[config.mk]
export PLATFORM = ihp-sg13g2
export DESIGN_NAME = sym2bits
export DESIGN_NICKNAME = d
export VERILOG_FILES = /design/src/rtl/sym2bits_pkg.sv /design/src/rtl/sym2bits_fifo.sv /design/src/rtl/sym2bits.sv
export SDC_FILE = /design/constraint.sdc
export NUM_CORES = 1
export LEC_CHECK = 0
export ABC_AREA = 0
export BUFFER_PORTS_ARGS = -buffer_cell sg13g2_buf_2
export CAP_MARGIN = 0
export CORE_MARGIN = 25
export CORE_UTILIZATION = 23
export CTS_CLUSTER_SIZE = 4
export DETAILED_ROUTE_END_ITERATION = 6
export SYNTH_ARGS = -nofsm -noshare
export SYNTH_HDL_FRONTEND = slang
export SYNTH_SLANG_ARGS = --single-unit
export TNS_END_PERCENT = 5
[constraint.sdc]
create_clock -name clk -period 1.4 [get_ports clk]
set_input_delay 0.07 -clock clk [delete_from_list [all_inputs] [get_ports clk]]
set_output_delay 0.07 -clock clk [all_outputs]
set_load 0.05 [all_outputs]
[src/rtl/sym2bits_pkg.sv]
// Shared types and helpers for the symbol-to-bit serializer.
package sym2bits_pkg;

  typedef enum logic {
    IDLE  = 1'b0,
    SHIFT = 1'b1
  } state_e;

  // A two-point constellation still carries one bit per symbol.
  function automatic int bits_per_symbol(input int order);
    return (order <= 2) ? 1 : $clog2(order);
  endfunction

endpackage

[src/rtl/sym2bits_fifo.sv]
// Single-clock symbol FIFO; the parent guarantees push/pop are only asserted when legal.
module sym2bits_fifo #(
  parameter int WIDTH = 4,
  parameter int DEPTH = 4
) (
  input  logic                     clk,
  input  logic                     rst,
  input  logic                     push,
  input  logic                     pop,
  input  logic [WIDTH-1:0]         wdata,
  output logic [WIDTH-1:0]         rdata,
  output logic                     full,
  output logic                     empty,
  output logic [$clog2(DEPTH):0]   level
);

  localparam int AW = $clog2(DEPTH);

  logic [WIDTH-1:0] mem_q [DEPTH];
  logic [WIDTH-1:0] mem_d [DEPTH];
  logic [AW-1:0]    wr_ptr_q, wr_ptr_d;
  logic [AW-1:0]    rd_ptr_q, rd_ptr_d;
  logic [AW:0]      level_q, level_d;

  always_comb begin
    mem_d    = mem_q;
    wr_ptr_d = wr_ptr_q;
    rd_ptr_d = rd_ptr_q;
    level_d  = level_q;
    // Pointers are AW bits wide, so they wrap modulo DEPTH on their own.
    if (push) begin
      mem_d[wr_ptr_q] = wdata;
      wr_ptr_d        = wr_ptr_q + AW'(1);
    end
    if (pop) begin
      rd_ptr_d = rd_ptr_q + AW'(1);
    end
    case ({push, pop})
      2'b10:   level_d = level_q + (AW+1)'(1);
      2'b01:   level_d = level_q - (AW+1)'(1);
      default: level_d = level_q;
    endcase
  end

  always_ff @(posedge clk) begin
    mem_q <= mem_d;
    if (rst) begin
      wr_ptr_q <= '0;
      rd_ptr_q <= '0;
      level_q  <= '0;
    end else begin
      wr_ptr_q <= wr_ptr_d;
      rd_ptr_q <= rd_ptr_d;
      level_q  <= level_d;
    end
  end

  assign rdata = mem_q[rd_ptr_q];
  assign full  = (level_q == (AW+1)'(DEPTH));
  assign empty = (level_q == '0);
  assign level = level_q;

endmodule

[src/rtl/sym2bits.sv]
// Serializes buffered K-bit symbol indices into a ready/valid bit stream with SOP/EOP framing.
module sym2bits
  import sym2bits_pkg::*;
#(
  parameter int MODULATION_ORDER = 16,
  parameter int FIFO_DEPTH       = 4,
  parameter int MSB_FIRST        = 1,
  localparam int K               = bits_per_symbol(MODULATION_ORDER)
) (
  input  logic                          clk,
  input  logic                          rst,
  input  logic [K-1:0]                  i_binary_code,
  input  logic                          i_dv,
  output logic                          o_bit,
  output logic                          o_valid,
  input  logic                          i_ready,
  output logic                          o_sop,
  output logic                          o_eop,
  output logic                          o_overflow,
  output logic [$clog2(FIFO_DEPTH):0]   o_level
);

  localparam int CW = (K > 1) ? $clog2(K) : 1;

  state_e          state_q, state_d;
  logic [K-1:0]    shreg_q, shreg_d;
  logic [CW-1:0]   cnt_q, cnt_d;
  logic            ovf_q, ovf_d;

  logic            push, pop, xfer, last_bit;
  logic            fifo_full, fifo_empty;
  logic [K-1:0]    fifo_rdata;

  sym2bits_fifo #(
    .WIDTH (K),
    .DEPTH (FIFO_DEPTH)
  ) u_fifo (
    .clk   (clk),
    .rst   (rst),
    .push  (push),
    .pop   (pop),
    .wdata (i_binary_code),
    .rdata (fifo_rdata),
    .full  (fifo_full),
    .empty (fifo_empty),
    .level (o_level)
  );

  always_comb begin
    xfer     = (state_q == SHIFT) && i_ready;
    last_bit = (cnt_q == CW'(K-1));
    // Reloading on the last transfer keeps back-to-back symbols bubble-free,
    // and a pop in the same cycle frees the slot for a push into a full FIFO.
    pop      = !fifo_empty && ((state_q == IDLE) || (xfer && last_bit));
    push     = i_dv && (!fifo_full || pop);

    state_d  = state_q;
    shreg_d  = shreg_q;
    cnt_d    = cnt_q;
    ovf_d    = ovf_q | (i_dv && !push);

    if (pop) begin
      state_d = SHIFT;
      shreg_d = fifo_rdata;
      cnt_d   = '0;
    end else if (xfer) begin
      if (last_bit) begin
        state_d = IDLE;
        cnt_d   = '0;
      end else begin
        cnt_d   = cnt_q + CW'(1);
        shreg_d = (MSB_FIRST != 0) ? (shreg_q << 1) : (shreg_q >> 1);
      end
    end
  end

  always_ff @(posedge clk) begin
    if (rst) begin
      state_q <= IDLE;
      shreg_q <= '0;
      cnt_q   <= '0;
      ovf_q   <= 1'b0;
    end else begin
      state_q <= state_d;
      shreg_q <= shreg_d;
      cnt_q   <= cnt_d;
      ovf_q   <= ovf_d;
    end
  end

  assign o_valid    = (state_q == SHIFT);
  assign o_bit      = o_valid && ((MSB_FIRST != 0) ? shreg_q[K-1] : shreg_q[0]);
  assign o_sop      = o_valid && (cnt_q == '0);
  assign o_eop      = o_valid && last_bit;
  assign o_overflow = ovf_q;

endmodule

==> results list, run 1 <==
- Placed instance area: 3250 sq um
* Final instance area: 3380 sq um
- Maximum number of pins on one net before global-route repair: 9
* Area Growth Syn to Fin: 16.3%
* Worst setup path class: flip-flop to flip-flop
- Commonest non-fill, non-tap cells in the layout: sg13g2_dfrbpq_1, sg13g2_tiehi, sg13g2_mux2_1
- Post-layout min period: 1.21 ns
- Metal3 wire length: 2170 microns
- Wire segments on Metal4 add up to 12 microns in the final route.
- Number of violations reported at the end of detailed-routing iteration 0: 52
* Setup Fix Bufs, Post-CTS: 0
- For the worst setup path, the data arrival time is 1.30 ns.
* Worst-path cell chain: nand3_1 > buf_1 > a21oi_1 > buf_1 > nor3_1 > nor3_1
* Total number of vias: 1123
- STA puts the critical path data required time at 1.48 ns.
- In this run the remaining antenna-violating nets after routing total 0.
- Clock-pin slew was measured on the worst setup and hold paths at 0.04 ns.
- Lkg Pwr: 565 nW
- Power spread over the standard cell area amounts to 643 nW/um^2.
- Antenna violations before repair: 0
- The flow inserted 0 tap cells.
- Fraction of final layout cells sized beyond drive strength 1: 13.9%
* Yosys warnings: 1
- Clock latency on the worst-skew pair, taken at its later pin, is 0.22 ns.
* CTS root buffer: sg13g2_buf_4
* Ant diodes: 0
- Storage cell area: 1520 sq um
- Synth Area per Inst: 19.8 sq um
* Maximum vdd drop: 8.97 mV
- Number of max-fanout violations in the final report: 0
* Worst-path cell with the longest stage delay: sg13g2_a21oi_1
* Post-synth design cell area: 2910 sq um
- TritonCTS built the clock tree.
- Aggregate negative setup slack: 0 ns
- Kind of capture point of the worst setup path: flip-flop
- In the finished design, the share of the clock period the worst path needs comes to 86.8%.
- Number of vias per cell after detailed routing: 5.56
- Largest clock skew in the final design: 0.00361 ns
- FILL cells: 836
* Power, Total: 2.18 mW
- Unrepaired setup endpoints after global routing: false
- Counting flops and latches in the post-synthesis netlist gives 31.
- The first detailed-routing pass ran for 4 iterations.
- Number of standard-cell rows in the floorplan: 29
* Area fraction of the dominant cell type after synthesis: 52.2%
* Total of cells resized after clock tree synthesis: 0
* Rel. slew slack: 87.6%
* Non-filler cells in the finished layout: 202
- The tool flagged a number of max-cap violations equal to 0.
- The congestion estimate from routability-driven global placement came to 0.489.
- DR WL/cell: 22.8 microns
- The run finished with clean final reports.
- The die covers 26400 sq um.
- The tree built by TritonCTS fans out to 31 sinks.
* Hold violation count in the final report: 0
- Number of different library cells in the post-synthesis netlist: 29
* Multi-input gate area in the final layout: 1270 sq um
* # hold bufs at CTS: 0
- The critical path contains buffers and inverters numbering 2 combined.
- Total of endpoints with negative setup slack in the final report: 0
* Fmax achieved: 823 MHz
- Number of ports placed on the die boundary: 16
* Cts bufs inserted: 9
- Top cell family by delay on the critical path: buffers and inverters
- DRC Markers: 0
* Delay of the slowest cell on the worst path: 0.24 ns
- Transition time at the pin with the least slew margin: 0.311 ns
- Once the floorplan was initialized, standard cells occupied 23.7% of the core.
- The first global-routing pass estimated 7260 microns of wire.
- Global routing used 2.55% of the available tracks.
* Buffer depth of the longest clock path: 2
- The floorplan step set the die width to 162 microns.
- Once detailed placement completed, the half-perimeter wirelength came to 3520 microns.
- Synthesis produced 147 cells.
* Count of port buffers added during placement: 15
- Class of the tightest hold or removal check: primary input to flip-flop
- Total instance count after detailed placement: 192
* Vias in the first global route: 1182
- Final Max Slew Viols: 0
* Biggest fanout along the worst timing path: 7
* Area leader, netlist: sg13g2_dfrbpq_1
- Setup crit start kind: flip-flop
* Utilization of the core after routing: 27.6%
* Top cells by area in the synthesized netlist: sg13g2_dfrbpq_1, sg13g2_mux2_1, sg13g2_mux4_1
- After the last flow step, the layout net total stands at 211.
- Height of the die: 162 microns
- Wire length on Metal2: 2430 microns
- For this block, the routed nets add up to 4610 microns of wire.
- Count of H-tree levels built during CTS: 3
- Aggregate global routing overflow: 0
* Placeable Area: 12300 sq um
- After synthesis, flip-flops and latches occupy 52.2% of the total area.
-- worst register-to-register path, delay by kind of cell, from the launching register on --
family,cells,stage delay [ns]
AOI/OAI and AO/OA,1,0.24
buffers and inverters,2,0.34
and+or+nand+nor,3,0.27
DFF,1,0.23
-- state kept, by name, indices dropped and copies added (netlist names) --
signal,count
u_fifo.level,3
u_fifo.mem_q,16
o_overflow,1
shreg_q,4
u_fifo.rd_ptr_q,2
cnt_q,2
u_fifo.wr_ptr_q,2
o_valid,1
-- worst paths after layout --
check	depth (start not counted)	to	slack, ns	from
max	6	shreg_q[1]$_SDFFE_PP0P_	0.19	cnt_q[0]$_SDFFE_PP0P_
min reg2reg	2	o_overflow$_SDFF_PP0_	0.29	o_overflow$_SDFF_PP0_
min	2	o_valid$_SDFFE_PP0P_	0.03	rst
max reg2reg	6	shreg_q[1]$_SDFFE_PP0P_	0.19	cnt_q[0]$_SDFFE_PP0P_
-- logic make-up after synthesis --
logic type	share of synthesized area, %
AND/OR/NAND/NOR	18.8
flip-flops	52.2
multiplexers	15.8
AO/OA/AOI/OAI	6.55
buffers and inverters	3.87
XOR/XNOR	2.50
other	0.250
-- final cells by class --
type                    instances  share of cell area (%)
inverters                       6                   0.965
clock buffers                   9                    3.86
clock inverters                 1                   0.161
tie cells                      31                    6.65
multi-input cells             100                    37.5
flip-flops and latches         31                    44.9
repair buffers                 24                    5.95
-- report_power, final --
group / internal (mW) / switching, mW
clock network: 0.237 / 0.210
registers: 1.39 / 0.0639
logic: 0.155 / 0.123
-- stage by stage --
step,setup WS (ns),hold slack (ns)
floorplan,0.205,0.199
global placement,0.204,0.254
detailed placement,0.207,0.257
CTS,0.188,0.0181
global route,0.0821,0.0191
finish,0.185,0.0270
-- synthesized netlist by cell type, drive strengths merged --
cell / count
dfrbpq: 31
mux2: 17
a21oi: 11
nand2: 10
nor3: 10
buf: 9
nor2: 9
inv: 6
and2: 5
mux4: 4
nor2b: 4
nor4: 4
xnor2: 4
a21o: 3
and3: 3
o21ai: 3
and4: 2
nand3: 2
nand3b: 2
or3: 2
a221oi: 1
a22oi: 1
nand2b: 1
nand4: 1
tiehi: 1
xor2: 1
-- metal layers --
| layer | GRT usage [%] | share of wire (%) |
|---|---|---|
| Metal2 | 6.37 | 53 |
| Metal3 | 4.10 | 47 |
| Metal4 | 0 | 0.26 |
| Metal5 | 0 | 0 |
(Power assumes the default switching activity.)
==> inputs of run 2 (changes only) <==
--- a/config.mk
+++ b/config.mk
@@ -8,7 +8,6 @@
 export ABC_AREA = 0
 export BUFFER_PORTS_ARGS = -buffer_cell sg13g2_buf_2
 export CAP_MARGIN = 0
-export CORE_MARGIN = 25
 export CORE_UTILIZATION = 23
 export CTS_CLUSTER_SIZE = 4
 export DETAILED_ROUTE_END_ITERATION = 6
==> run 2 against run 1 <==
- non-clock buffer count stayed put
- design area unchanged
- first-iteration DRC count up 33%
- cell count unchanged
- maximum frequency down 0.47%
- power shrank 0.13%
- via count rose by 0.71%
- highest routed layer unchanged
- count of clock-buffer cells in the layout stayed put
==> results list, run 2 (synthesis results as in run 1) <==
* Class of the tightest hold or removal check: primary input to flip-flop
* Share of the cycle needed by the critical path after routing: 87.2% (+0.41 points)
- The placer's final routability congestion estimate came to 0.453 (-7.3%).
* Effective utilization at floorplan: 23.7% (unchanged)
- Length of the first detailed-routing pass in iterations: 4 (unchanged)
- Total number of vias: 1131 (+0.71%)
- The max-capacitance violation count was 0 (unchanged).
- Post-layout min period: 1.22 ns (+0.00569 ns)
- The switching share of total power came to 18.1% (-0.10 points).
- CTS tree: built
* Rel. slew slack: 86.4% (-1.2 points)
- Total of cells resized after clock tree synthesis: 0 (unchanged)
- The chip height is 147 microns (-9.2%).
- Setup repair after global routing left no endpoint under its margin.
- Clock network latency to the later pin of the worst-skew pair: 0.22 ns (about the same)
- Run status: completed
- Kind of capture point of the worst setup path: flip-flop
- Total die area: 21700 sq um (-18%)
- The detail-routed net length per standard cell is 22.5 microns (-1.7%).
- Clock transition at the register clock pins on the worst setup and hold paths after CTS: 0.04 ns (about the same)
* DRC Markers: 0 (unchanged)
- Count of H-tree levels built during CTS: 3 (unchanged)
* Vias in the first global route: 1215 (+2.8%)
- CTS root buffer: sg13g2_buf_4
* Clock Sink Count: 31 (unchanged)
* Max reg flops: 16 (unchanged)
- Int Pwr: 1.78 mW (about the same)
- Fraction of final layout cells sized beyond drive strength 1: 13.9% (unchanged)
- The maximum clock frequency is 819 MHz (-0.47%).
* Biggest fanout along the worst timing path: 8 (+1)
- Global-route wire length before repair: 7330 microns (+0.99%)
* Setup Fix Bufs, Post-CTS: 0 (unchanged)
- Final Max Slew Viols: 0 (unchanged)
- The number of buffers inserted by port buffering is 15 (unchanged).
* Half-perimeter wire length of the detailed placement result: 3390 microns (-3.5%)
- The final setup slack of the worst path is 0.180 ns (-0.00569 ns).
* Lkg Pwr: 566 nW (+0.14%)
- The number of diodes came to 0 (unchanged).
- The final wirelength is 4540 microns (-1.7%).
- Traced cell by cell, the critical path runs through nand3_1 > and4_1 > nor4_2 > mux2_1.
* Total of endpoints with negative setup slack in the final report: 0 (unchanged)
- Total instance count after detailed placement: 192 (unchanged)
* # hold bufs at CTS: 0 (unchanged)
- Setup crit start kind: flip-flop
- The count of nets after finishing is 211 (unchanged).
- Number of ports placed on the die boundary: 16 (unchanged)
- The combinational power share is 12.8% (about the same).
- Maximum vdd drop: 3.20 mV (-64%)
- Area Growth Syn to Fin: 16.3% (unchanged)
* Endpoint required time on the critical path: 1.50 ns (+0.02 ns)
- Transition time at the pin with the least slew margin: 0.341 ns (+0.0294 ns)
- The number of rows in the core area is 29 (unchanged).
- Delay of the slowest cell on the worst path: 0.31 ns (+0.07 ns)
- The register with the most flip-flops in the final layout is u_fifo.mem_q.
* Global routing usage summed across all routing layers: 3.11% (+0.55 points)
- Number of tapcells: 0 (unchanged)
- The setup clock skew after layout came to 0.00602 ns (+0.00240 ns).
- Power, Total: 2.17 mW (-0.13%)
- Number of max-fanout violations in the final report: 0 (unchanged)
* Placed instance area: 3250 sq um (unchanged)
- Post-Place Setup Slack: 0.204 ns (-0.00358 ns)
- Non-filler cells in the finished layout: 202 (unchanged)
- The number of failing hold endpoints at the final stage is 0 (unchanged).
- The arrival time reported for the critical path endpoint was 1.32 ns (+0.02 ns).
- Register share of total power: 66.8% (about the same)
* Aggregate global routing overflow: 0 (unchanged)
- Final instance area: 3380 sq um (unchanged)
- Aggregate negative setup slack: 0 ns (unchanged)
- The TritonCTS buffer count is 9 (unchanged).
- NetSw: 0.394 mW (-0.68%)
- The die width came to 147 microns (-9.2%).
- Maximum number of pins on one net before global-route repair: 9 (unchanged)
* Fraction of power consumed by the clock network: 20.4% (-0.2 points)
- PwrDens: 643 nW/um^2 (-0.13%)
- The number of antenna violations at the first check in global routing came to 0 (unchanged).
* Worst-path cell with the longest stage delay: sg13g2_nor4_2
- The maximum clock insertion buffer count came to 2 (unchanged).
- Commonest non-fill, non-tap cells in the layout: sg13g2_dfrbpq_1, sg13g2_tiehi, sg13g2_mux2_1
- Remaining antenna violation count after routing: 0 (unchanged)
* Placeable Area: 12300 sq um (unchanged)
- The number of DRC markers in iteration 0 is 69 (+33%).
- The critical path is of the flip-flop to flip-flop type.
* Number of vias per cell after detailed routing: 5.60 (+0.71%)
==> run 2: cell counts in the layout (fill, tap and decap cells not counted) <==
Identical to the previous run, type by type.
==> run 2: per-layer routing <==
metal / global-route usage, % / routed length [microns]
Metal2: 7.64 / 2430
Metal3: 5.08 / 2090
Metal4: 0 / 23
Metal5: 0 / 0
==> run 2: layout make-up <==
| type | instances | area [sq um] |
|---|---|---|
| fill | 833 | 8880 |
| sequential | 31 | 1520 |
| multi-input combinational | 100 | 1270 |
| tie | 31 | 225 |
| timing repair buffer | 24 | 201 |
| clock buffer | 9 | 131 |
| inverter | 6 | 32.7 |
| clock inverter | 1 | 5.44 |
==> run 2: power by group through the flow <==
stage / clock [mW] / sequential [mW] / combinational (mW)
6_report: 0.444 / 1.45 / 0.278
5_1_grt: 0.492 / 1.47 / 0.306
4_1_cts: 0.459 / 1.46 / 0.280
3_5_place_dp: 0 / 1.47 / 0.276
3_3_place_gp: 0 / 1.46 / 0.273
2_1_floorplan: 0 / 1.45 / 0.220
==> run 2: metrics by stage <==
stage / hold slack (ns) / utilization [%]
2_1_floorplan: 0.199 / -
5_1_grt: 0.0177 / 27.6
3_3_place_gp: 0.255 / 26.5
3_5_place_dp: 0.263 / 26.5
4_1_cts: 0.0193 / 27.6
6_report: 0.0185 / 27.6
==> run 2: path summary, 6_finish.rpt <==
kind	start	endpoint	slack (ns)	cells past startpoint
setup / recovery	cnt_q[0]$_SDFFE_PP0P_	u_fifo.mem_q[12]$_DFFE_PP_	0.18	4
hold / removal	rst	u_fifo.wr_ptr_q[0]$_SDFFE_PP0P_	0.02	2
setup reg to reg	cnt_q[0]$_SDFFE_PP0P_	u_fifo.mem_q[12]$_DFFE_PP_	0.18	4
hold reg to reg	o_overflow$_SDFF_PP0_	o_overflow$_SDFF_PP0_	0.30	2
==> run 2: worst max-delay path: cells and delay by family (launching register included) <==
| family | cells | cell delay (ns) |
|---|---|---|
| and+or+nand+nor | 3 | 0.64 |
| DFF | 1 | 0.23 |
| muxes | 1 | 0.23 |
